Note: the PDK is modified. The flow below ran on ASAP7 with modified .lib files, in which the cells' delays, pin capacitances and power were randomly rescaled. The results are therefore not those of the original ASAP7. The other PDK files (.lef, .gds, wire RC) are unchanged.

[src/rtl/player_input_capture_pkg.sv]
// Shared colour codes, capture FSM states and the one-hot -> colour encoder.
package player_input_capture_pkg;

  localparam logic [1:0] COL_0 = 2'b00;
  localparam logic [1:0] COL_1 = 2'b01;
  localparam logic [1:0] COL_2 = 2'b10;
  localparam logic [1:0] COL_3 = 2'b11;

  typedef enum logic [2:0] {
    ST_IDLE,
    ST_WAIT_PRESS,
    ST_DB_PRESS,
    ST_WAIT_RELEASE,
    ST_DB_RELEASE,
    ST_DONE,
    ST_FAULT
  } state_t;

  function automatic logic is_one_hot(input logic [3:0] v);
    return (v != 4'b0000) && ((v & (v - 4'b0001)) == 4'b0000);
  endfunction

  // Non-one-hot vectors never reach the encoder on an accepted press.
  function automatic logic [1:0] encode_colour(input logic [3:0] v);
    case (v)
      4'b0010: return COL_1;
      4'b0100: return COL_2;
      4'b1000: return COL_3;
      default: return COL_0;
    endcase
  endfunction

endpackage

[src/rtl/player_input_capture_debounce.sv]
// Button synchroniser plus stability tracker. The tracked value doubles as the
// press candidate; i_clr restarts the stability count from the current sample.
module button_debounce #(
  parameter int DEBOUNCE_CYCLES = 16,
  parameter int W               = 4
) (
  input  logic         i_clk,
  input  logic         i_rst,
  input  logic         i_clr,
  input  logic [W-1:0] i_raw,
  output logic [W-1:0] o_sb,
  output logic [W-1:0] o_stable_value,
  output logic         o_stable,
  output logic         o_changed
);

  localparam int CW = (DEBOUNCE_CYCLES > 2) ? $clog2(DEBOUNCE_CYCLES) : 1;
  // Latch sample plus (CNT_MAX+1) matching samples gives DEBOUNCE_CYCLES total.
  localparam logic [CW-1:0] CNT_MAX = CW'(DEBOUNCE_CYCLES - 2);

  logic [W-1:0]  r_meta, r_sync, r_val;
  logic [CW-1:0] r_cnt;

  // Two-flop synchroniser for the asynchronous button pins.
  always_ff @(posedge i_clk or posedge i_rst) begin
    if (i_rst) begin
      r_meta <= '0;
      r_sync <= '0;
    end else begin
      r_meta <= i_raw;
      r_sync <= r_meta;
    end
  end

  // Track the last value and count consecutive matching samples (saturating).
  always_ff @(posedge i_clk or posedge i_rst) begin
    if (i_rst) begin
      r_val <= '0;
      r_cnt <= '0;
    end else if (i_clr || (r_sync != r_val)) begin
      r_val <= r_sync;
      r_cnt <= '0;
    end else if (r_cnt != CNT_MAX) begin
      r_cnt <= r_cnt + 1'b1;
    end
  end

  assign o_sb           = r_sync;
  assign o_stable_value = r_val;
  assign o_changed      = (r_sync != r_val);
  assign o_stable       = !o_changed && (r_cnt == CNT_MAX);

endmodule

[src/rtl/player_input_capture.sv]
// Player button capture: debounces presses, packs accepted colours into a
// sequence word and reports complete / timeout / invalid-press outcomes.
module player_input_capture
  import player_input_capture_pkg::*;
#(
  parameter int DEBOUNCE_CYCLES = 16,
  parameter int TIMEOUT_CYCLES  = 1024,
  parameter int MAX_LEN         = 16
) (
  input  logic                 i_clk,
  input  logic                 i_rst,
  input  logic                 i_en,
  input  logic [3:0]           i_buttons,
  input  logic [3:0]           i_sequence_len,
  output logic [2*MAX_LEN-1:0] o_seq_out,
  output logic [4:0]           o_entry_count,
  output logic                 o_press_pulse,
  output logic [1:0]           o_press_colour,
  output logic                 o_busy,
  output logic                 o_complete,
  output logic                 o_timeout,
  output logic                 o_invalid
);

  localparam int             TW       = $clog2(TIMEOUT_CYCLES);
  localparam logic [TW-1:0]  TO_LAST  = TW'(TIMEOUT_CYCLES - 1);
  localparam logic [4:0]     CNT_FULL = 5'(MAX_LEN);

  state_t               r_state, w_next;
  logic [TW-1:0]        r_to;
  logic [2*MAX_LEN-1:0] r_seq;
  logic [4:0]           r_count;
  logic                 r_pulse, r_complete, r_timeout, r_invalid;
  logic [1:0]           r_colour;

  logic [3:0] w_sb, w_sv;
  logic       w_stable, w_changed;
  logic       w_db_clr, w_clear, w_accept, w_to_inc;
  logic       w_set_complete, w_set_timeout, w_set_invalid;
  logic [4:0] w_target;

  button_debounce #(
    .DEBOUNCE_CYCLES(DEBOUNCE_CYCLES),
    .W              (4)
  ) u_db (
    .i_clk         (i_clk),
    .i_rst         (i_rst),
    .i_clr         (w_db_clr),
    .i_raw         (i_buttons),
    .o_sb          (w_sb),
    .o_stable_value(w_sv),
    .o_stable      (w_stable),
    .o_changed     (w_changed)
  );

  assign w_target = {1'b0, i_sequence_len} + 5'd1;

  // State register.
  always_ff @(posedge i_clk or posedge i_rst) begin
    if (i_rst) r_state <= ST_IDLE;
    else       r_state <= w_next;
  end

  // Next-state and control strobes; en low overrides everything.
  always_comb begin
    w_next         = r_state;
    w_db_clr       = 1'b0;
    w_clear        = 1'b0;
    w_accept       = 1'b0;
    w_to_inc       = 1'b0;
    w_set_complete = 1'b0;
    w_set_timeout  = 1'b0;
    w_set_invalid  = 1'b0;
    if (!i_en) begin
      w_next  = ST_IDLE;
      w_clear = 1'b1;
    end else begin
      case (r_state)
        ST_IDLE: begin
          w_next  = ST_WAIT_PRESS;
          w_clear = 1'b1;
        end
        ST_WAIT_PRESS: begin
          if (r_to == TO_LAST) begin
            w_next        = ST_FAULT;
            w_set_timeout = 1'b1;
          end else begin
            w_to_inc = 1'b1;
            if (w_sb != 4'b0000) begin
              w_db_clr = 1'b1;
              w_next   = ST_DB_PRESS;
            end
          end
        end
        ST_DB_PRESS: begin
          if (w_changed) begin
            w_next = ST_WAIT_PRESS;
          end else if (w_stable) begin
            if (is_one_hot(w_sv)) begin
              w_accept = (r_count != CNT_FULL);
              w_next   = ST_WAIT_RELEASE;
            end else begin
              w_set_invalid = 1'b1;
              w_next        = ST_FAULT;
            end
          end
        end
        ST_WAIT_RELEASE: begin
          if (w_sb == 4'b0000) begin
            w_db_clr = 1'b1;
            w_next   = ST_DB_RELEASE;
          end
        end
        ST_DB_RELEASE: begin
          if (w_changed) begin
            w_next = ST_WAIT_RELEASE;
          end else if (w_stable) begin
            if (r_count == w_target) begin
              w_set_complete = 1'b1;
              w_next         = ST_DONE;
            end else begin
              w_next = ST_WAIT_PRESS;
            end
          end
        end
        ST_DONE, ST_FAULT: w_next = r_state;
        default:           w_next = ST_IDLE;
      endcase
    end
  end

  // Idle-wait timer: runs while waiting for a press, cleared by each accept.
  always_ff @(posedge i_clk or posedge i_rst) begin
    if (i_rst)                    r_to <= '0;
    else if (w_clear || w_accept) r_to <= '0;
    else if (w_to_inc)            r_to <= r_to + 1'b1;
  end

  // Sequence packing, press strobe and sticky outcome flags.
  always_ff @(posedge i_clk or posedge i_rst) begin
    if (i_rst) begin
      r_seq      <= '0;
      r_count    <= '0;
      r_pulse    <= 1'b0;
      r_colour   <= COL_0;
      r_complete <= 1'b0;
      r_timeout  <= 1'b0;
      r_invalid  <= 1'b0;
    end else if (w_clear) begin
      r_seq      <= '0;
      r_count    <= '0;
      r_pulse    <= 1'b0;
      r_colour   <= COL_0;
      r_complete <= 1'b0;
      r_timeout  <= 1'b0;
      r_invalid  <= 1'b0;
    end else begin
      r_pulse <= w_accept;
      if (w_accept) begin
        r_seq[{r_count[3:0], 1'b0} +: 2] <= encode_colour(w_sv);
        r_count  <= r_count + 5'd1;
        r_colour <= encode_colour(w_sv);
      end
      if (w_set_complete) r_complete <= 1'b1;
      if (w_set_timeout)  r_timeout  <= 1'b1;
      if (w_set_invalid)  r_invalid  <= 1'b1;
    end
  end

  assign o_seq_out      = r_seq;
  assign o_entry_count  = r_count;
  assign o_press_pulse  = r_pulse;
  assign o_press_colour = r_colour;
  assign o_complete     = r_complete;
  assign o_timeout      = r_timeout;
  assign o_invalid      = r_invalid;
  assign o_busy         = (r_state != ST_IDLE) && (r_state != ST_DONE) &&
                          (r_state != ST_FAULT);

endmodule

[config.mk]
export PLATFORM = asap7
export DESIGN_NAME = player_input_capture
export DESIGN_NICKNAME = d
export VERILOG_FILES = /design/src/rtl/player_input_capture_pkg.sv /design/src/rtl/player_input_capture_debounce.sv /design/src/rtl/player_input_capture.sv
export SDC_FILE = /design/constraint.sdc
export NUM_CORES = 1
export LEC_CHECK = 0
export ABC_CLOCK_PERIOD_IN_PS = 566
export BUFFER_PORTS_ARGS = -buffer_cell BUFx2_ASAP7_75t_R
export CAP_MARGIN = 20
export CORE_ASPECT_RATIO = 2
export CORE_MARGIN = 1
export CORE_UTILIZATION = 35
export CORNER = TC
export DETAILED_ROUTE_END_ITERATION = 6
export SLEW_MARGIN = 30
export SYNTH_ARGS = -nofsm -noshare
export SYNTH_HDL_FRONTEND = slang
export SYNTH_SLANG_ARGS = --single-unit
export TC_NLDM_LIB_FILES = /design/modified/asap7sc7p5t_AO_RVT_TT_nldm_211120.lib /design/modified/asap7sc7p5t_INVBUF_RVT_TT_nldm_220122.lib /design/modified/asap7sc7p5t_OA_RVT_TT_nldm_211120.lib /design/modified/asap7sc7p5t_SIMPLE_RVT_TT_nldm_211120.lib /design/modified/asap7sc7p5t_SEQ_RVT_TT_nldm_220123.lib
[constraint.sdc]
# times in ps, capacitances in fF
create_clock -name i_clk -period 566 [get_ports i_clk]
set_input_delay 28.3 -clock i_clk [delete_from_list [all_inputs] [get_ports i_clk]]
set_output_delay 28.3 -clock i_clk [all_outputs]
set_load 5 [all_outputs]
[asap7_excerpts/config.mk]
# Some lines of asap7/config.mk
# A value set with ?= is a default, which the design's own settings replace.
export DONT_USE_CELLS          = *x1p*_ASAP7* *xp*_ASAP7*
export DONT_USE_CELLS          += SDF* ICG*
export PLACE_DENSITY ?= 0.60
export MIN_ROUTING_LAYER       ?= M2
export MIN_CLK_ROUTING_LAYER   ?= M4
export MAX_ROUTING_LAYER       ?= M7
[asap7_excerpts/tech.lef]
# Some lines of asap7/lef/asap7_tech_1x_201209.lef
LAYER M1
  TYPE ROUTING ;
  DIRECTION VERTICAL ;
  PITCH 0.036 ;
  WIDTH 0.018 ;
END M1
LAYER M2
  TYPE ROUTING ;
  DIRECTION HORIZONTAL ;
  WIDTH 0.018 ;
  PITCH 0.045 0.036 ;
END M2
LAYER M3
  TYPE ROUTING ;
  DIRECTION VERTICAL ;
  PITCH 0.036 ;
  WIDTH 0.018 ;
END M3
LAYER M4
  TYPE ROUTING ;
  DIRECTION HORIZONTAL ;
  PITCH 0.048 ;
  WIDTH 0.024 ;
END M4
LAYER M5
  TYPE ROUTING ;
  DIRECTION VERTICAL ;
  PITCH 0.048 ;
  WIDTH 0.024 ;
END M5
LAYER M6
  TYPE ROUTING ;
  DIRECTION HORIZONTAL ;
  PITCH 0.064 ;
  WIDTH 0.032 ;
END M6
LAYER M7
  TYPE ROUTING ;
  DIRECTION VERTICAL ;
  PITCH 0.064 ;
  WIDTH 0.032 ;
  TYPE ROUTING ;
  DIRECTION VERTICAL ;
END M7
# Some lines of asap7/lef/asap7sc7p5t_28_R_1x_220121a.lef
SITE asap7sc7p5t
  CLASS CORE ;
  SIZE 0.054 BY 0.270 ;
END asap7sc7p5t
[asap7_excerpts/setRC.tcl]
# Some lines of asap7/setRC.tcl
# Resistance in kohm and capacitance in fF, per um of wire. Final timing uses extracted values instead.
set_layer_rc -layer M2 -resistance 4.62311E-02 -capacitance 1.84542E-01
set_layer_rc -layer M3 -resistance 3.63251E-02 -capacitance 1.53955E-01
set_layer_rc -layer M4 -resistance 2.03083E-02 -capacitance 1.89434E-01
set_layer_rc -layer M5 -resistance 1.93005E-02 -capacitance 1.71593E-01
set_layer_rc -layer M6 -resistance 1.18619E-02 -capacitance 1.76146E-01
set_layer_rc -layer M7 -resistance 1.25311E-02 -capacitance 1.47030E-01
set_wire_rc -signal -resistance 3.23151E-02 -capacitance 1.73323E-01
set_wire_rc -clock -resistance 5.13971E-02 -capacitance 1.44549E-01
[asap7_excerpts/modified/cells.lib]
/* modified .lib (not the original values) */
/* Excerpt of the modified library that the flow read. It holds, for a selection of cell families,
   the type with the most total area after synthesis (run 1). Some cells of the worst setup path
   after synthesis (run 1) are included. Some of that path's arcs have their delay table, with only
   the index points near the path's slews and loads. Where several tables fit an arc's edges, the
   slowest sets its delay; tables that set no delay on this path are left out. Further tables are
   examples, with their first few index points only. Units and nominal conditions, the same in each
   file, are given once. Other cells, attributes and tables are omitted. */
/* /design/modified/asap7sc7p5t_AO_RVT_TT_nldm_211120.lib (modified) */
library (asap7sc7p5t_AO_RVT_TT_nldm_211120) {
  delay_model : table_lookup;
  capacitive_load_unit (1,ff);
  leakage_power_unit : "1pW";
  time_unit : "1ps";
  voltage_unit : "1V";
  nom_voltage : 0.7;
  lu_table_template (delay_template_7x7_x1) {
    variable_1 : input_net_transition;
    variable_2 : total_output_net_capacitance;
  }
  cell (AO21x1_ASAP7_75t_R) {
    area : 0.08748;
    leakage_power () {
      value : 77.6531;
    }
    pin (Y) {
      direction : output;
      function : "(A1 * A2) + (B)";
      timing () {
        related_pin : "B";
        timing_sense : positive_unate;
        timing_type : combinational;
        when : "(!A1 * A2)";
        cell_rise (delay_template_7x7_x1) {
          index_1 ("5, 10, 20");
          index_2 ("0.72, 1.44, 2.88");
          values ( \
            "20.9021, 25.5909, 34.4651", \
            "23.5822, 28.2801, 37.1756", \
            "28.0942, 32.8063, 41.7199" \
          );
        }
      }
    }
    pin (A1) {
      direction : input;
      capacitance : 0.783995;
      rise_capacitance : 0.783995;
      fall_capacitance : 0.771945;
    }
    pin (A2) {
      direction : input;
      capacitance : 0.803728;
      rise_capacitance : 0.803728;
      fall_capacitance : 0.80315;
    }
    pin (B) {
      direction : input;
      capacitance : 0.804739;
      rise_capacitance : 0.795959;
      fall_capacitance : 0.804739;
    }
  }
}
/* /design/modified/asap7sc7p5t_INVBUF_RVT_TT_nldm_220122.lib (modified) */
library (asap7sc7p5t_INVBUF_RVT_TT_nldm_211120) {
  lu_table_template (delay_template_7x7_x1) {
    variable_1 : input_net_transition;
    variable_2 : total_output_net_capacitance;
  }
  power_lut_template (power_template_7x7_x1) {
    variable_1 : input_transition_time;
    variable_2 : total_output_net_capacitance;
  }
  cell (BUFx6f_ASAP7_75t_R) {
    area : 0.1458;
    leakage_power () {
      value : 216.914;
    }
    pin (Y) {
      direction : output;
      function : "A";
      timing () {
        related_pin : "A";
        timing_sense : positive_unate;
        timing_type : combinational;
        cell_rise (delay_template_7x7_x1) {
          index_1 ("40, 80");
          index_2 ("5.76, 11.52");
          values ( \
            "28.8221, 33.3669", \
            "36.1503, 40.7742" \
          );
        }
      }
    }
    pin (A) {
      direction : input;
      capacitance : 1.2149;
      rise_capacitance : 1.21371;
      fall_capacitance : 1.2149;
    }
  }
  cell (INVx1_ASAP7_75t_R) {
    area : 0.04374;
    leakage_power () {
      value : 25.5794;
    }
    pin (Y) {
      direction : output;
      function : "!A";
      internal_power () {
        related_pin : "A";
        rise_power (power_template_7x7_x1) {
          index_1 ("5, 10, 20");
          index_2 ("0.72, 1.44, 2.88");
          values ( \
            "0.122792, 0.126005, 0.128175", \
            "0.117399, 0.12043, 0.121359", \
            "0.115509, 0.117425, 0.121233" \
          );
        }
      }
    }
    pin (A) {
      direction : input;
      capacitance : 0.650924;
      rise_capacitance : 0.650924;
      fall_capacitance : 0.650629;
    }
  }
  cell (INVx3_ASAP7_75t_R) {
    area : 0.0729;
    pin (Y) {
      direction : output;
      function : "!A";
      timing () {
        related_pin : "A";
        timing_sense : negative_unate;
        timing_type : combinational;
        cell_fall (delay_template_7x7_x1) {
          index_1 ("40, 80");
          index_2 ("1.44, 2.88");
          values ( \
            "17.6606, 23.5258", \
            "22.8056, 30.9822" \
          );
        }
      }
    }
    pin (A) {
      direction : input;
      capacitance : 1.8552;
      rise_capacitance : 1.85403;
      fall_capacitance : 1.8552;
    }
  }
}
/* /design/modified/asap7sc7p5t_OA_RVT_TT_nldm_211120.lib (modified) */
library (asap7sc7p5t_OA_RVT_TT_nldm_211120) {
  lu_table_template (delay_template_7x7_x1) {
    variable_1 : input_net_transition;
    variable_2 : total_output_net_capacitance;
  }
  cell (OA21x2_ASAP7_75t_R) {
    area : 0.10206;
    leakage_power () {
      value : 135.145;
    }
    pin (Y) {
      direction : output;
      function : "(A1 * B) + (A2 * B)";
      timing () {
        related_pin : "A1";
        timing_sense : positive_unate;
        timing_type : combinational;
        cell_rise (delay_template_7x7_x1) {
          index_1 ("5, 10");
          index_2 ("1.44, 2.88, 5.76");
          values ( \
            "25.4522, 29.9024, 37.6263", \
            "27.2874, 31.7345, 39.4489" \
          );
        }
      }
    }
    pin (A1) {
      direction : input;
      capacitance : 0.565778;
      rise_capacitance : 0.558088;
      fall_capacitance : 0.565778;
    }
    pin (A2) {
      direction : input;
      capacitance : 0.596589;
      rise_capacitance : 0.595602;
      fall_capacitance : 0.596589;
    }
    pin (B) {
      direction : input;
      capacitance : 0.584107;
      rise_capacitance : 0.584107;
      fall_capacitance : 0.576413;
    }
  }
}
/* /design/modified/asap7sc7p5t_SIMPLE_RVT_TT_nldm_211120.lib (modified) */
library (asap7sc7p5t_SIMPLE_RVT_TT_nldm_211120) {
  lu_table_template (delay_template_7x7_x1) {
    variable_1 : input_net_transition;
    variable_2 : total_output_net_capacitance;
  }
  power_lut_template (power_template_7x7_x1) {
    variable_1 : input_transition_time;
    variable_2 : total_output_net_capacitance;
  }
  cell (AND3x1_ASAP7_75t_R) {
    area : 0.08748;
    leakage_power () {
      value : 39.2964;
    }
    pin (Y) {
      direction : output;
      function : "(A * B * C)";
      timing () {
        related_pin : "B";
        timing_sense : positive_unate;
        timing_type : combinational;
        cell_rise (delay_template_7x7_x1) {
          index_1 ("5, 10, 20");
          index_2 ("0.72, 1.44, 2.88");
          values ( \
            "30.5332, 35.5191, 44.1206", \
            "32.0531, 37.0261, 45.6081", \
            "35.0613, 40.0059, 48.5757" \
          );
        }
      }
      internal_power () {
        related_pin : "C";
        rise_power (power_template_7x7_x1) {
          index_1 ("5, 10, 20");
          index_2 ("0.72, 1.44");
          values ( \
            "0.0855733, 0.0893062", \
            "0.0827593, 0.0863211", \
            "0.0786108, 0.0818424" \
          );
        }
      }
    }
    pin (A) {
      direction : input;
      capacitance : 0.796169;
      rise_capacitance : 0.795288;
      fall_capacitance : 0.796169;
    }
    pin (B) {
      direction : input;
      capacitance : 0.74657;
      rise_capacitance : 0.74657;
      fall_capacitance : 0.730486;
    }
    pin (C) {
      direction : input;
      capacitance : 0.745591;
      rise_capacitance : 0.745591;
      fall_capacitance : 0.728024;
    }
  }
  cell (NAND2x1_ASAP7_75t_R) {
    area : 0.08748;
    leakage_power () {
      value : 38.3189;
    }
    pin (Y) {
      direction : output;
      function : "(!A) + (!B)";
      timing () {
        related_pin : "A";
        timing_sense : negative_unate;
        timing_type : combinational;
        cell_rise (delay_template_7x7_x1) {
          index_1 ("5, 10");
          index_2 ("0.72, 1.44, 2.88");
          values ( \
            "13.2827, 17.0769, 24.4772", \
            "15.4784, 19.3971, 26.7727" \
          );
        }
      }
    }
    pin (A) {
      direction : input;
      capacitance : 1.41596;
      rise_capacitance : 1.41596;
      fall_capacitance : 1.36418;
    }
    pin (B) {
      direction : input;
      capacitance : 1.41617;
      rise_capacitance : 1.41405;
      fall_capacitance : 1.41617;
    }
  }
  cell (NOR3x1_ASAP7_75t_R) {
    area : 0.16038;
    leakage_power () {
      value : 75.8857;
    }
    pin (Y) {
      direction : output;
      function : "(!A * !B * !C)";
      timing () {
        related_pin : "A";
        timing_sense : negative_unate;
        timing_type : combinational;
        cell_rise (delay_template_7x7_x1) {
          index_1 ("5, 10");
          index_2 ("0.72, 1.44");
          values ( \
            "17.3187, 22.9656", \
            "19.8641, 25.6675" \
          );
        }
      }
    }
    pin (A) {
      direction : input;
      capacitance : 1.67112;
      rise_capacitance : 1.67112;
      fall_capacitance : 1.66721;
    }
    pin (B) {
      direction : input;
      capacitance : 1.62333;
      rise_capacitance : 1.55825;
      fall_capacitance : 1.62333;
    }
    pin (C) {
      direction : input;
      capacitance : 1.5687;
      rise_capacitance : 1.49676;
      fall_capacitance : 1.5687;
    }
  }
  cell (OR3x1_ASAP7_75t_R) {
    area : 0.08748;
    leakage_power () {
      value : 68.1627;
    }
    pin (Y) {
      direction : output;
      function : "(A) + (B) + (C)";
    }
    pin (A) {
      direction : input;
      capacitance : 0.751216;
      rise_capacitance : 0.751216;
      fall_capacitance : 0.748553;
    }
    pin (B) {
      direction : input;
      capacitance : 0.702389;
      rise_capacitance : 0.688014;
      fall_capacitance : 0.702389;
    }
    pin (C) {
      direction : input;
      capacitance : 0.702752;
      rise_capacitance : 0.687036;
      fall_capacitance : 0.702752;
    }
  }
  cell (OR4x2_ASAP7_75t_R) {
    area : 0.11664;
    pin (Y) {
      direction : output;
      function : "(A) + (B) + (C) + (D)";
      timing () {
        related_pin : "D";
        timing_sense : positive_unate;
        timing_type : combinational;
        cell_fall (delay_template_7x7_x1) {
          index_1 ("20, 40, 80");
          index_2 ("2.88, 5.76");
          values ( \
            "71.0847, 81.0326", \
            "75.6068, 85.5216", \
            "83.2191, 93.3031" \
          );
        }
      }
    }
    pin (A) {
      direction : input;
      capacitance : 0.7547;
      rise_capacitance : 0.7547;
      fall_capacitance : 0.753411;
    }
    pin (B) {
      direction : input;
      capacitance : 0.700503;
      rise_capacitance : 0.68562;
      fall_capacitance : 0.700503;
    }
    pin (C) {
      direction : input;
      capacitance : 0.696371;
      rise_capacitance : 0.68192;
      fall_capacitance : 0.696371;
    }
    pin (D) {
      direction : input;
      capacitance : 0.718487;
      rise_capacitance : 0.702862;
      fall_capacitance : 0.718487;
    }
  }
  cell (TIEHIx1_ASAP7_75t_R) {
    area : 0.04374;
    leakage_power () {
      value : 0.394575;
    }
    pin (H) {
      direction : output;
      function : "1";
    }
  }
  cell (XOR2x2_ASAP7_75t_R) {
    area : 0.16038;
    leakage_power () {
      value : 177.078;
    }
    pin (Y) {
      direction : output;
      function : "(A * !B) + (!A * B)";
      timing () {
        related_pin : "A";
        timing_sense : positive_unate;
        timing_type : combinational;
        when : "!B";
        cell_rise (delay_template_7x7_x1) {
          index_1 ("5, 10");
          index_2 ("1.44, 2.88, 5.76");
          values ( \
            "35.6119, 41.6515, 52.0024", \
            "37.4768, 43.5123, 53.863" \
          );
        }
      }
    }
    pin (A) {
      direction : input;
      capacitance : 1.36284;
      rise_capacitance : 1.24194;
      fall_capacitance : 1.36284;
    }
    pin (B) {
      direction : input;
      capacitance : 1.43861;
      rise_capacitance : 1.43861;
      fall_capacitance : 1.42722;
    }
  }
}
/* /design/modified/asap7sc7p5t_SEQ_RVT_TT_nldm_220123.lib (modified) */
library (asap7sc7p5t_SEQ_RVT_TT_nldm_220123) {
  lu_table_template (delay_template_7x7) {
    variable_1 : input_net_transition;
    variable_2 : total_output_net_capacitance;
  }
  power_lut_template (passive_power_template_7x1) {
    variable_1 : input_transition_time;
  }
  cell (DFFASRHQNx1_ASAP7_75t_R) {
    area : 0.37908;
    leakage_power () {
      value : 115.422;
    }
    pin (QN) {
      direction : output;
      function : "IQN";
      timing () {
        related_pin : "CLK";
        timing_sense : non_unate;
        timing_type : rising_edge;
        cell_rise (delay_template_7x7) {
          index_1 ("5, 10");
          index_2 ("2.88, 5.76");
          values ( \
            "71.5018, 87.0196", \
            "73.4034, 88.9222" \
          );
        }
      }
    }
    pin (CLK) {
      direction : input;
      capacitance : 0.569366;
      rise_capacitance : 0.569366;
      fall_capacitance : 0.567148;
      internal_power () {
        when : "(!D * !RESETN * !SETN * !QN)";
        rise_power (passive_power_template_7x1) {
          index_1 ("5, 10, 20");
          values ( \
            "0.253663, 0.250903, 0.246267" \
          );
        }
      }
    }
    pin (D) {
      direction : input;
      capacitance : 0.690865;
      rise_capacitance : 0.690865;
      fall_capacitance : 0.687269;
    }
    pin (RESETN) {
      direction : input;
      capacitance : 0.909942;
      rise_capacitance : 0.909942;
      fall_capacitance : 0.906909;
    }
    pin (SETN) {
      direction : input;
      capacitance : 1.32772;
      rise_capacitance : 1.32501;
      fall_capacitance : 1.32772;
    }
    ff (IQN,IQNN) {
      clear : "!SETN";
      clocked_on : "CLK";
      next_state : "!D";
      preset : "!RESETN";
    }
  }
}
(results with the modified .lib)
**After elaboration in Yosys (flattened, before gate mapping)**

Index checks and enable logic that the tools add are counted.

- Register bits: 72
- Input bits: 11
- Output and inout bits: 44
- Logic and storage cells: 124

- Add/subtract/negate cells: 6
- Eq/ne operators: 22
- Shift-type cells: 2
- Multiplexer cells: 59
- Bitwise gates (word level): 1
- Reductions and logical operators: 21

Operators by type and width:

| cell | number |
|---|---|
| 2-to-1 mux 32 bit | 2 |
| 2-to-1 mux 1 bit | 34 |
| bitwise mux 32 bit | 1 |
| variable shift 2 x 7 -> 32 bit, first input constant | 1 |
| variable part select 2 x 7 -> 32 bit | 1 |
| 2-to-1 mux 3 bit | 10 |
| 2-to-1 mux 10 bit | 2 |
| one-hot mux 3 bit (6 select lines) | 1 |
| nonzero test 2 bit | 6 |
| adder 10 x 1 -> 10 bit, second input constant | 1 |
| equality test 10 bit, second input constant | 1 |
| 2-to-1 mux 5 bit | 2 |
| equality test 3 bit, second input constant | 3 |
| != test 3 bit, second input constant | 3 |
| equality test 4 bit, second input constant | 2 |
| zero test 4 bit | 2 |
| 2-to-1 mux 4 bit | 2 |
| != test 4 x 2 -> 1 bit, second input constant | 2 |
| != test 4 bit, second input constant | 2 |
| nonzero test 4 bit | 2 |
| negator 5 -> 7 bit | 1 |
| equality test 3 x 2 -> 1 bit, second input constant | 2 |
| 2-to-1 mux 2 bit | 3 |
| one-hot mux 2 bit (3 select lines) | 1 |
| other kinds (20) | 24 |

**Logic depth before layout (Yosys ltp)**

Gate-level depths: netlist (run 1).

- Depth after elaboration: 15
- Gate-level depth with buffers: 9

**By module**

A second synthesis (run 1) with hierarchy kept.

- Cell total of the unflattened synthesis: 440
- Area total of the unflattened synthesis: 59.982 µm²

Modules (own cells, without submodules):

| module | instances | cells each | area each (µm²) |
|---|---|---|---|
| player_input_capture | 1 | 388 | 51.074 |
| button_debounce | 1 | 52 | 8.908 |

**Worst setup path before layout (run 1)**

OpenSTA, ideal clock, no wires.

- Kind: register to register
- Start: reg u_db.r_cnt[0]
- End: reg r_seq[18] (netlist: o_seq_out[18])
- Setup time: 28.4 ps
- Arrival time: 441.0 ps
- Data required time: 537.6 ps
- Slack: 96.6 ps
- Stages on the path, launching flop included: 8
- Path buffers: 1
- Path through: DFFASRHQNx1 > INVx3 > OR4x2 > AOI211x1 > AND5x1 > BUFx6f > AND3x1 > AO21x1

- Longest elaborated chain between the ends: 7

RTL lines:

| element | line | RTL |
|---|---|---|
| start, declared | player_input_capture_debounce.sv:22 | `logic [CW-1:0] r_cnt;` |
| start signal, assigned | player_input_capture_debounce.sv:44 | `r_cnt <= r_cnt + 1'b1;` |
| equality test 4 bit | player_input_capture_debounce.sv:51 | `assign o_stable = !o_changed && (r_cnt == CNT_MAX);` |
| logical AND 1 bit | player_input_capture_debounce.sv:51 |  |
| 2-to-1 mux 1 bit | player_input_capture.sv:98 | `end else if (w_stable) begin` |
| 2-to-1 mux 1 bit | player_input_capture.sv:96 | `if (w_changed) begin` |
| 2-to-1 mux 1 bit | player_input_capture.sv:78 | `case (r_state)` |
| 2-to-1 mux 1 bit | player_input_capture.sv:74 | `if (!i_en) begin` |
| nonzero test 2 bit (no source line) | - |  |
| end signal, assigned by index | player_input_capture.sv:160 | `r_seq[{r_count[3:0], 1'b0} +: 2] <= encode_colour(w_sv);` |
| end, declared | player_input_capture.sv:31 | `logic [2*MAX_LEN-1:0] r_seq;` |

No other way between the ends.
A chain may end at the register's enable or synchronous reset.

**Worst setup path in the final report (run 1)**

- Start: reg u_db.r_val[3] (netlist: u_db.o_stable_value[3])
- End: reg r_seq[5] (netlist: o_seq_out[5])

- Longest elaborated chain between the ends: 10

RTL lines:

| element | line | RTL |
|---|---|---|
| start, declared | player_input_capture_debounce.sv:21 | `logic [W-1:0] r_meta, r_sync, r_val;` |
| start signal, assigned | player_input_capture_debounce.sv:41 | `r_val <= r_sync;` |
| subtractor 4 x 1 -> 4 bit | player_input_capture_pkg.sv:20 | `return (v != 4'b0000) && ((v & (v - 4'b0001)) == 4'b0000);` |
| AND 4 bit | player_input_capture_pkg.sv:20 |  |
| zero test 4 bit | player_input_capture_pkg.sv:20 |  |
| logical AND 1 bit | player_input_capture_pkg.sv:20 |  |
| 2-to-1 mux 1 bit | player_input_capture.sv:99 | `if (is_one_hot(w_sv)) begin` |
| 2-to-1 mux 1 bit | player_input_capture.sv:98 |  |
| 2-to-1 mux 1 bit | player_input_capture.sv:96 |  |
| 2-to-1 mux 1 bit | player_input_capture.sv:78 |  |
| 2-to-1 mux 1 bit | player_input_capture.sv:74 |  |
| nonzero test 2 bit (no source line) | - |  |

Parallel ways exist; a longest one is shown, timed or not. The select of a mux whose other input is x is not followed.

**The excerpt's cells in the synthesized netlist (run 1)**

Instances and area:

| library cell | number | area (µm²) |
|---|---|---|
| DFFASRHQNx1 | 72 | 27.294 |
| AND3x1 | 44 | 3.849 |
| INVx1 | 61 | 2.668 |
| OA21x2 | 19 | 1.939 |
| XOR2x2 | 12 | 1.925 |
| AO21x1 | 19 | 1.662 |
| OR3x1 | 15 | 1.312 |
| NOR3x1 | 7 | 1.123 |
| NAND2x1 | 12 | 1.050 |
| BUFx6f | 6 | 0.875 |
| INVx3 | 2 | 0.146 |
| OR4x2 | 1 | 0.117 |
| TIEHIx1 | 1 | 0.044 |
| other types (29) | 143 | 15.396 |
| total | 414 | 59.399 |

**Worst setup path after synthesis (run 1), arc by arc**

OpenSTA, ideal clock, no wires.

- Kind: register to register
- Launch clock arrival: 0.0 ps

Arc by arc:

| library cell | timing arc | edges | input slew (ps) | fanout | output load (fF) | cell delay (ps) | arrival at the output (ps) |
|---|---|---|---|---|---|---|---|
| DFFASRHQNx1 | CLK -> QN | rise -> rise | 0.0 | 5 | 5.54 | 83.9 | 83.9 |
| INVx3 | A -> Y | rise -> fall | 67.5 | 2 | 1.52 | 21.6 | 105.6 |
| OR4x2 | D -> Y | fall -> fall | 25.8 | 5 | 4.15 | 76.8 | 182.3 |
| AOI211x1 | C -> Y | fall -> rise | 36.5 | 8 | 5.16 | 72.2 | 254.5 |
| AND5x1 | D -> Y | rise -> rise | 118.1 | 3 | 4.05 | 89.8 | 344.4 |
| BUFx6f | A -> Y | rise -> rise | 61.2 | 10 | 7.72 | 34.3 | 378.6 |
| AND3x1 | B -> Y | rise -> rise | 18.2 | 1 | 0.80 | 35.0 | 413.7 |
| AO21x1 | B -> Y | rise -> rise | 18.8 | 1 | 0.69 | 27.3 | 441.0 |

- Arrival time: 441.0 ps
- Data required time: 537.6 ps
- Slack: 96.6 ps

(results with the modified .lib)
==> results of run 1 <==
logic make-up after synthesis:
family,synth area share [%]
simple gates,26.4
flops,45.9
compound gates,12.6
other cells,0.0736
xor+xnor,6.04
buf+inv,8.96
cell usage after synthesis (all sizes together):
master      n
OAI21       6
AOI211      3
OA211       2
NOR3        7
OA21       19
OR4         6
XOR2       13
DFFASRHQN  72
AO21       23
OR5         2
TIEHI       1
XNOR2       9
AND2       31
NAND3       1
NAND2      13
AO221       1
BUF        22
AND4       12
AOI21       9
AO22        1
OR3        16
AND3       44
AND5       13
OR2         4
NOR2       12
AO32        6
INV        66
layer usage:
layer / up-vias / share of wire [%] / GRT usage, % / wire (um)
M7: - / 0 / 0 / 0
M2: 2359 / 31 / 11.9 / 386
M1: 1610 / - / - / -
M6: 0 / 0 / 0 / 0
M3: 186 / 58 / 16.4 / 731
M4: 48 / 5.9 / 1.79 / 74
M5: 0 / 5.5 / 3.43 / 69
repair_timing:
action	4_1_cts	5_1_grt
setup buffers	0	0
hold endpoints to repair	4	21
hold buffers	12	3
worst max-delay path, stage by stage, from the launching register on:
cell and delay, ps:
DFFASRHQNx1 108, XOR2x2 73, OR4x1 61, OR4x1 66
OR2x6 49, INVx2 35, BUFx6f 39, AND3x1 43
OA21x2 28
cells in the final DEF, fill, tap and decap left out, types with 2 or more instances in the layout:
master       count
AND4x1           8
NOR2x1          12
OR4x1            5
BUFx4            9
AOI21x1          9
INVx2            3
NOR3x1           7
OAI21x1          6
BUFx16f          3
XNOR2x1          3
DFFASRHQNx1     72
OR3x1           15
AND3x1          44
AO32x1           6
NAND2x1         12
BUFx3           14
AND4x2           4
TIEHIx1         72
INVx3            4
XOR2x2          12
OR2x2            3
OR5x1            2
AND5x1          13
XNOR2x2          6
OA211x2          2
INVx1           60
BUFx2           69
AND2x2          30
AO21x2           4
INVx6            2
AO21x1          19
INVx5            2
OA21x2          19
AOI211x1         3
power by group through the flow:
stage          sequential [W]  clock (W)  combinational, W
2_1_floorplan       0.0000905          0         0.0000401
3_3_place_gp        0.0000927          0         0.0000428
3_5_place_dp        0.0000928          0         0.0000432
4_1_cts             0.0000898   0.000114         0.0000445
5_1_grt             0.0000900   0.000119         0.0000485
6_report            0.0000898   0.000112         0.0000461
layout make-up:
class                           instances  share of cell area [%]
Clock buffer                           10                    1.70
Timing Repair Buffer                   86                    9.65
Multi-Input combinational cell        253                    36.6
Tap cell                              134                    5.35
Inverter                               66                    4.16
Sequential cell                        72                    37.4
Clock inverter                          6                   0.799
Tie cell                               72                    4.31
per-stage QoR:
stage,hold WS [ps],power (W),instances
global route,0.457,0.000257,699
detailed placement,34.1,0.000136,666
CTS,3.33,0.000248,694
finish,6.31,0.000248,699
floorplan,16.9,0.000131,485
global placement,34.0,0.000136,666
path summary, 6_finish.rpt:
path / to / cells past startpoint / slack [ps]
min reg2reg: u_db.o_sb[0]$_DFF_PP0_ / 1 / 53
min: u_db.r_meta[3]$_DFF_PP0_ / 4 / 6
min in group asynchronous: o_seq_out[28]$_DFFE_PP0P_ / 5 / 20
max: o_seq_out[5]$_DFFE_PP0P_ / 8 / 35
max in group asynchronous: r_state[1]$_DFFE_PP0P_ / 6 / 451
max reg2reg: o_seq_out[5]$_DFFE_PP0P_ / 8 / 35
state kept, by name, summed over array words and instances, names as in the netlist, 2 cells and up:
register and cells:
r_state 3, o_press_colour 2, u_db.r_meta 4, o_seq_out 32, u_db.r_cnt 4, r_to 10
u_db.o_sb 4, u_db.o_stable_value 4, o_entry_count 5
==> impl_metrics.ini, run 1 <==
[sta]
fmax_ghz = 1.88
min_period_ps = 531
setup_viol = 0
tightestPinTransition_ps = 155
period_share_pct = 93.8
slew_headroom_pct = 51.4
fin_skew_ps = 5.70
rsz0062_at_grt = no
setup_ws_ps = 35.3
tns_ps = 0
hold_viol = 0
slew_viol_final = 0

[finish]
areaGrowthSynthToFinish_pct = 22.9
drive_gt1_share_pct = 34.2
multi_input_area_um2 = 26.7
nets = 571
fill_cells = 904
antenna_cells = 0
postLayoutCoreUtil_pct = 44.0
regArea_um2 = 27.3
finalInstanceArea_um2 = 73.0

[synth]
synth_area_leaders = DFFASRHQNx1 46%, AND3x1 6.5%, INVx1 4.5%, AND2x2 4.4%, OA21x2 3.3%
syn-cell-area_um2 = 59.4
yosysTopAreaCellShare_pct = 45.9
synth_cells = 414
yosys_warnings = 1
synth-seq-area-share_pct = 45.9
yosysUniqueCellTypes = 42
ys_ff_latch = 72
yosysTopAreaCell = DFFASRHQNx1
avgSynthCellArea_um2 = 0.143

[detailed_routing]
drc_errors = 0
via_per_inst = 6.01
drt-initial-drc-count = 111
antenna_left = 0
wirelength_mm = 1.26
vias = 4203
avgRoutedWirePerCell_um = 1.81
drtPass1Iterations = 3

[pwr]
swShare_pct = 42.3
peakVddDrop_v = 0.00153
power.share.clock_pct = 45.3
seq_power_share_pct = 36.2
powerDensity_nw_per_um2 = 3400
p_int_w = 0.000143
combPwrFrac_pct = 18.6
p_sw_w = 0.000105
power.leakage_nw = 29.1

[hold_path]
holdCritStartpoint = i_buttons[3]
hold_path_class = in -> reg

[placed_design]
dpl-instance-area_um2 = 69.4
port_buffers = 54
gp_congestion = 0.561
pre_cts_ws_ps = 44.8
place.detailed.hpwl_um = 966

[global_route]
grt_max_degree = 51
grt_pass1_vias = 4074
grt_use_total_pct = 6.96
grt-ovfl-total = 0
grt_pass1_wl_mm = 1.98

[clock_network]
clockBufferDepth = 2
numCtsBuffers = 9
clk_pin_slew_ps = 31
htreeDepth = 3
insertion_delay_ps = 72
cts_resized = 0
cts_tree = done
numClockSinks = 72
cts-root-buf = BUFx4

[floorplan]
start_util_pct = 35.8
rows = 67
pin_count = 55
die_w_um = 11.2
dieHeight_um = 20.4
die_area_um2 = 229
core_area_um2 = 166

[setup_path]
start_kind = flop
crit_arrival_ps = 585
worstPathRequired_ps = 620
cp-startpoint = u_db.o_stable_value[3]$_DFFE_PP0P_
crit_type = reg -> reg
reg2reg_from = u_db.o_stable_value[3]$_DFFE_PP0P_
critPathCaptureType = flop
crit_fanout = 18

[flow_run]
max_cap_viol_count = 0

[run_status]
status = complete, no violations
Power figures use the tool's default switching activity.
==> inputs of run 2 (changes only) <==
--- a/config.mk
+++ b/config.mk
@@ -5,16 +5,22 @@
 export SDC_FILE = /design/constraint.sdc
 export NUM_CORES = 1
 export LEC_CHECK = 0
+export ABC_AREA = 1
 export ABC_CLOCK_PERIOD_IN_PS = 566
 export BUFFER_PORTS_ARGS = -buffer_cell BUFx2_ASAP7_75t_R
 export CAP_MARGIN = 20
+export CELL_PAD_IN_SITES_DETAIL_PLACEMENT = 1
+export CELL_PAD_IN_SITES_GLOBAL_PLACEMENT = 2
 export CORE_ASPECT_RATIO = 2
 export CORE_MARGIN = 1
 export CORE_UTILIZATION = 35
 export CORNER = TC
 export DETAILED_ROUTE_END_ITERATION = 6
+export PLACE_DENSITY_LB_ADDON = 0.1
 export SLEW_MARGIN = 30
 export SYNTH_ARGS = -nofsm -noshare
 export SYNTH_HDL_FRONTEND = slang
+export SYNTH_HIERARCHICAL = 1
+export SYNTH_MINIMUM_KEEP_SIZE = 0
 export SYNTH_SLANG_ARGS = --single-unit
 export TC_NLDM_LIB_FILES = /design/modified/asap7sc7p5t_AO_RVT_TT_nldm_211120.lib /design/modified/asap7sc7p5t_INVBUF_RVT_TT_nldm_220122.lib /design/modified/asap7sc7p5t_OA_RVT_TT_nldm_211120.lib /design/modified/asap7sc7p5t_SIMPLE_RVT_TT_nldm_211120.lib /design/modified/asap7sc7p5t_SEQ_RVT_TT_nldm_220123.lib
(results with the modified .lib)
==> run 2 against run 1 <==
  * Flip-flop and latch count unchanged
  * Sequential share of layout area decreased by 3.3 points
  * Critical path depth rose by 5
  * Critical path type unchanged
  * Via count up 7.7%
  * Largest power group is now combinational cells
  * First-iteration DRC count is 33% lower
  * Sequential power grew 14%
  * Power is 63% higher
  * Synthesized cell count is 18% higher
  * Utilization increased by 0.42 points
  * Area after synthesis up 8.7%
  * Routed wire length is 23% higher
  * Highest routed layer unchanged
==> impl_metrics.ini, run 2 <==
[finish]
antenna_cells = 0
nets = 655
layout_common_cells = 90 x INVx1, 79 x OAI21x1, 72 x DFFASRHQNx1, 72 x TIEHIx1, 70 x BUFx2
layout.cells.non_filler = 789
areaGrowthSynthToFinish_pct = 24.1
fill_cells = 1227
multi_input_area_um2 = 30.8
final_common_cell = INVx1
drive_gt1_share_pct = 29.3
regArea_um2 = 27.3
largest_register_ffs = 32

[sta]
tns_ps = 0
hold_viol = 0
setup_viol = 0
fmax_ghz = 1.82
min_period_ps = 550
slew_headroom_pct = 48.4
fin_skew_ps = 5.23
slew_viol_final = 0
rsz0062_at_grt = no
period_share_pct = 97.3
tightestPinTransition_ps = 165

[placed_design]
dpl.cell_count = 750
place.detailed.hpwl_mm = 1.29
gp_congestion = 0.548
port_buffers = 54

[floorplan]
die_area_um2 = 246
core_area_um2 = 181
die_w_um = 11.6
start_util_pct = 35.7
dieHeight_um = 21.2
rows = 70
pin_count = 55

[synth]
synth_area_leaders = DFFASRHQNx1 42%, OAI21x1 14%, INVx1 6.4%, NAND2x1 5.4%, AO21x1 3.5%
synth-seq-area-share_pct = 42.3
yosysUniqueCellTypes = 30
yosys_warnings = 33
yosysTopAreaCellShare_pct = 42.3
async_flop_share_pct = 100
synth_most_common_cell = INVx1
ys_ff_latch = 72
syn-cell-area_um2 = 64.6
synth_common_cells = 94 x INVx1, 79 x OAI21x1, 72 x DFFASRHQNx1
yosysTopAreaCell = DFFASRHQNx1
avgSynthCellArea_um2 = 0.132
synth_cells = 490
synth_ff_type = DFFASRHQNx1

[clock_network]
numCtsBuffers = 9
cts_tree = done
htreeDepth = 3
cts-root-buf = BUFx4
insertion_delay_ps = 70
clk_pin_slew_ps = 27
numClockSinks = 72
clockBufferDepth = 2

[hold_path]
holdCritStartpoint = i_buttons[0]
min_to = u_db/r_meta[0]$_DFF_PP0_
min_delay_path_depth = 4
hold_path_class = in -> reg

[detailed_routing]
drt-initial-drc-count = 74
wl_m3_mm = 1.01
wl_m4_um = 58
vias = 4528
antenna_left = 0
drt-m2-wl_um = 459
avgRoutedWirePerCell_um = 1.97
via_per_inst = 5.74
drtPass1Iterations = 2
wirelength_mm = 1.56
drc_errors = 0

[setup_path]
r2r-end = o_seq_out[31]$_DFFE_PP0P_
reg2reg_from = u_db/o_sb[3]$_DFF_PP0_
crit_type = reg -> reg
r2r_slack_ps = 16
critPathCaptureType = flop
crit_fanout = 10
crit_arrival_ps = 598
r2r_cells = 13
worstPathRequired_ps = 613
start_kind = flop
cp-startpoint = u_db/o_sb[3]$_DFF_PP0_

[global_route]
grt_pass1_wl_mm = 2.45
grt_max_degree = 38
grt_pass1_vias = 4651
grt-ovfl-total = 0
grt_use_total_pct = 8.05

[flow_run]
max_cap_viol_count = 0

[pwr]
power.leakage_nw = 34.3
peakVddDrop_v = 0.00155
powerDensity_nw_per_um2 = 5060

[run_status]
status = complete, no violations
-- run 2: cell count changes after synthesis, sizes merged, moves of 7 or more --
cell   delta
AND3     -16
AND4     -11
AND5      -8
INV      +37
NAND2    +32
NOR2      +7
OAI21    +73
OR3       +9
-- run 2: area by class of cell --
cell class                 count  area share (%)
multi-input combinational    294            38.5
sequential                    72            34.1
tie                           72            3.93
clock buffer                  16            2.75
inverter                     103            6.28
tap                          140            5.09
timing repair buffer          92            9.42
-- run 2: worst max-delay path by stage --
stage          cells after the start                        end
6_report                          13  o_seq_out[31]$_DFFE_PP0P_
5_1_grt                           13  o_seq_out[19]$_DFFE_PP0P_
4_1_cts                           13   o_seq_out[0]$_DFFE_PP0P_
3_5_place_dp                      12  o_seq_out[17]$_DFFE_PP0P_
3_3_place_gp                      12  o_seq_out[17]$_DFFE_PP0P_
2_1_floorplan                     12  o_seq_out[17]$_DFFE_PP0P_
-- run 2: logic make-up after synthesis --
kind of cell,Yosys count,share of synthesized area [%]
and+or+nand+nor,154,22.8
DFF,72,42.3
other,2,0.135
buffers and inverters,122,9.84
xor gates and xnor gates,15,3.82
AOI/OAI and AO/OA,125,21.1
-- run 2: metal layers --
metal | part of all wire (%) | global-route usage, %
M7 | 0 | 0
M3 | 65 | 21.4
M2 | 29 | 12.8
M6 | 0 | 0
M4 | 3.7 | 1.53
M5 | 2.1 | 2.22
-- run 2: timing repair --
action	CTS	global route
resized for setup	5	1
pin swaps	2	1
hold buffers	14	2
setup buffers	3	2
endpoints found under the hold margin	21	5
setup endpoints to repair	43	27
-- run 2: metrics by stage --
stage / area, um2 / hold WS [ps] / utilization, % / setup slack [ps] / total power (W)
2_1_floorplan: 67.6 / 16.9 / - / 5.53 / 0.000250
3_3_place_gp: 75.6 / 34.0 / 41.8 / -26.3 / 0.000276
3_5_place_dp: 75.6 / 34.1 / 41.9 / -36.5 / 0.000277
4_1_cts: 79.5 / 5.65 / 44.0 / 10.7 / 0.000408
5_1_grt: 80.1 / 3.93 / 44.4 / 0.943 / 0.000421
6_report: 80.1 / 9.78 / 44.4 / 15.5 / 0.000406
-- run 2: report_power, final --
| part | internal, W | leakage [nW] | switching, W |
|---|---|---|---|
| Clock | 0.0000651 | 1.56 | 0.0000614 |
| Combinational | 0.0000462 | 28.5 | 0.000131 |
| Sequential | 0.0000919 | 4.25 | 0.00000978 |
-- run 2: critical path, cell delays in order, from the launching register on --
cell and delay, ps:
DFFASRHQNx1 83, XNOR2x1 49, AND2x2 36, AND2x4 38, INVx8 19, INVx2 27, AND3x4 49, AND2x2 35
OAI21x1 27, INVx2 39, NAND2x2 17, BUFx6f 29, OR3x1 51, OAI21x1 21
==> inputs of run 3 (changes only) <==
--- a/config.mk
+++ b/config.mk
@@ -5,7 +5,6 @@
 export SDC_FILE = /design/constraint.sdc
 export NUM_CORES = 1
 export LEC_CHECK = 0
-export ABC_AREA = 1
 export ABC_CLOCK_PERIOD_IN_PS = 566
 export BUFFER_PORTS_ARGS = -buffer_cell BUFx2_ASAP7_75t_R
 export CAP_MARGIN = 20
(results with the modified .lib)
==> run 3 against run 2 <==
  * First-iteration DRC count up 34%
  * Final area shrank 6.1%
  * Power decreased by 26%
  * Area after synthesis shrank 7.1%
  * Largest power group is now the clock network
  * Highest routed layer unchanged
==> impl_metrics.ini, run 3 <==
[run_status]
status = complete, no violations

[floorplan]
pin_count = 55
die_w_um = 11.3
die_area_um2 = 231
start_util_pct = 35.6
rows = 68
dieHeight_um = 20.5
core_area_um2 = 169

[global_route]
grt_pass1_vias = 4186
grt-ovfl-total = 0
grt_pass1_wl_mm = 2.16
grt_use_total_pct = 7.54
grt_max_degree = 59

[setup_path]
slowest_delay_ps = 79
worstPathRequired_ps = 616
r2r_slack_ps = 15
crit_path_cell_trace = XNOR2x1 > AND4x2 > AND3x2 > INVx2 > OR4x1 > AO31x2 > OR2x6 > INVx3 > BUFx6f > BUFx3 > AND3x1 > AO21x1
reg2reg_from = u_db/o_sb[3]$_DFF_PP0_
crit_family = simple AND/OR/NAND/NOR gates
r2r_cells = 12
crit_type = reg -> reg
crit_buf_inv = 4
cp_slowest_cell = DFFASRHQNx1
critPathCaptureType = flop
crit_arrival_ps = 601
r2r-end = o_seq_out[28]$_DFFE_PP0P_
crit_fanout = 17
start_kind = flop

[detailed_routing]
drtPass1Iterations = 2
wl_m4_um = 67
vias = 4257
wl_m3_um = 767
drt-m2-wl_um = 474
avgRoutedWirePerCell_um = 1.84
drt-initial-drc-count = 99
top_layer = M5
wirelength_mm = 1.35
via_per_inst = 5.78
drc_errors = 0
antenna_left = 0

[sta]
fmax_ghz = 1.81
rsz0062_at_grt = no
period_share_pct = 97.4
hold_viol = 0
tns_ps = 0
fin_skew_ps = 4.90
slew_headroom_pct = 59.2
setup_ws_ps = 15.0
min_period_ps = 551
tightestPinTransition_ps = 131
slew_viol_final = 0
setup_viol = 0

[finish]
largest_register_ffs = 32
postLayoutCoreUtil_pct = 44.6
drive_gt1_share_pct = 35.8
nets = 606
fill_cells = 1159
layout_common_cells = 74 x INVx1, 72 x DFFASRHQNx1, 72 x TIEHIx1
areaGrowthSynthToFinish_pct = 25.4
final_common_cell = INVx1
antenna_cells = 0

[clock_network]
numClockSinks = 72
cts-root-buf = BUFx4
htreeDepth = 3
cts_tree = done
clockBufferDepth = 2
numCtsBuffers = 9
clk_pin_slew_ps = 27
insertion_delay_ps = 71

[synth]
yosysUniqueCellTypes = 35
avgSynthCellArea_um2 = 0.136
syn-cell-area_um2 = 60.0
yosysTopAreaCellShare_pct = 45.5
async_flop_share_pct = 100
synth_ff_type = DFFASRHQNx1
synth-seq-area-share_pct = 45.5
synth_most_common_cell = INVx1
synth_area_leaders = DFFASRHQNx1 46%, AND2x2 6.1%, AO21x1 5.7%, INVx1 5.6%, AND3x1 4.8%
synth_common_cells = 77 x INVx1, 72 x DFFASRHQNx1, 42 x AND2x2
yosysTopAreaCell = DFFASRHQNx1
ys_ff_latch = 72
synth_cells = 440
yosys_warnings = 33

[placed_design]
gp_congestion = 0.542
place.detailed.hpwl_mm = 1.04
port_buffers = 54
pre_cts_ws_ps = 6.84

[pwr]
power.leakage_nw = 31.7
peakVddDrop_v = 0.00154
powerDensity_nw_per_um2 = 3970

[hold_path]
hold_path_class = in -> async

[flow_run]
max_cap_viol_count = 0
==> run 3: routing by layer <==
| layer | up-vias | track usage [%] |
|---|---|---|
| M4 | 39 | 1.92 |
| M5 | 0 | 2.54 |
| M3 | 134 | 17.1 |
| M7 | - | 0 |
| M2 | 2397 | 14.8 |
| M1 | 1687 | - |
| M6 | 0 | 0 |
==> run 3: cell families (layout without fill, tap and decap cells) <==
kind of cell,after synthesis,in the layout,share of synthesized area [%]
AOI/OAI and AO/OA,69,69,11.7
xor gates and xnor gates,22,22,6.00
buffers and inverters,103,193,9.07
DFF,72,72,45.5
other,2,72,0.146
and+or+nand+nor,172,172,27.6
==> run 3: per-stage QoR <==
stage	power [W]	hold slack, ps	std cells	cell area (um2)
after floorplan	0.000178	16.9	510	63.1
after global placement	0.000190	34.0	703	71.7
after detailed placement	0.000192	34.1	705	72.3
after CTS	0.000302	1.83	735	75.1
after global routing	0.000311	0.997	736	75.2
final	0.000299	3.38	736	75.2
==> run 3: worst max-delay path by stage <==
| stage | from | end | slack (ps) | depth (start not counted) |
|---|---|---|---|---|
| after floorplan | u_db/o_sb[2]$_DFF_PP0_ | o_seq_out[15]$_DFFE_PP0P_ | 0.2 | 11 |
| after global placement | u_db/o_stable_value[2]$_DFFE_PP0P_ | o_entry_count[1]$_DFFE_PP0P_ | 12 | 12 |
| after detailed placement | u_db/o_stable_value[3]$_DFFE_PP0P_ | o_entry_count[1]$_DFFE_PP0P_ | 7 | 12 |
| after CTS | u_db/o_stable_value[3]$_DFFE_PP0P_ | o_seq_out[15]$_DFFE_PP0P_ | 1 | 11 |
| after global routing | u_db/o_sb[2]$_DFF_PP0_ | o_seq_out[15]$_DFFE_PP0P_ | 3 | 11 |
| final | u_db/o_sb[3]$_DFF_PP0_ | o_seq_out[28]$_DFFE_PP0P_ | 15 | 12 |
==> run 3: power by group <==
part | switching (W) | internal, W | leakage [nW]
Sequential | 0.00000566 | 0.0000891 | 4.24
Combinational | 0.0000627 | 0.0000321 | 26.3
Clock | 0.0000623 | 0.0000470 | 1.15
==> run 3: repair_timing <==
action / in CTS / in global routing
hold endpoints to repair: 30 / 0
endpoints found under the setup margin: 0 / 13
resized for setup: 0 / 1
hold buffers: 14 / 0
setup buffers: 0 / 1
==> run 3: layout make-up <==
class | count | area, um2 | share of cell area [%]
sequential | 72 | 27.3 | 36.3
inverter | 78 | 3.50 | 4.65
tie | 72 | 3.15 | 4.19
multi-input combinational | 263 | 27.2 | 36.1
tap | 136 | 3.97 | 5.27
clock buffer | 13 | 1.55 | 2.05
clock inverter | 3 | 0.219 | 0.291
timing repair buffer | 99 | 8.37 | 11.1
==> run 3: worst reg2reg max path: stages (launching register included) <==
cell         delay [ps]
DFFASRHQNx1          79
XNOR2x1              48
AND4x2               57
AND3x2               45
INVx2                14
OR4x1                55
AO31x2               45
OR2x6                39
INVx3                19
BUFx6f               30
BUFx3                37
AND3x1               35
AO21x1               29
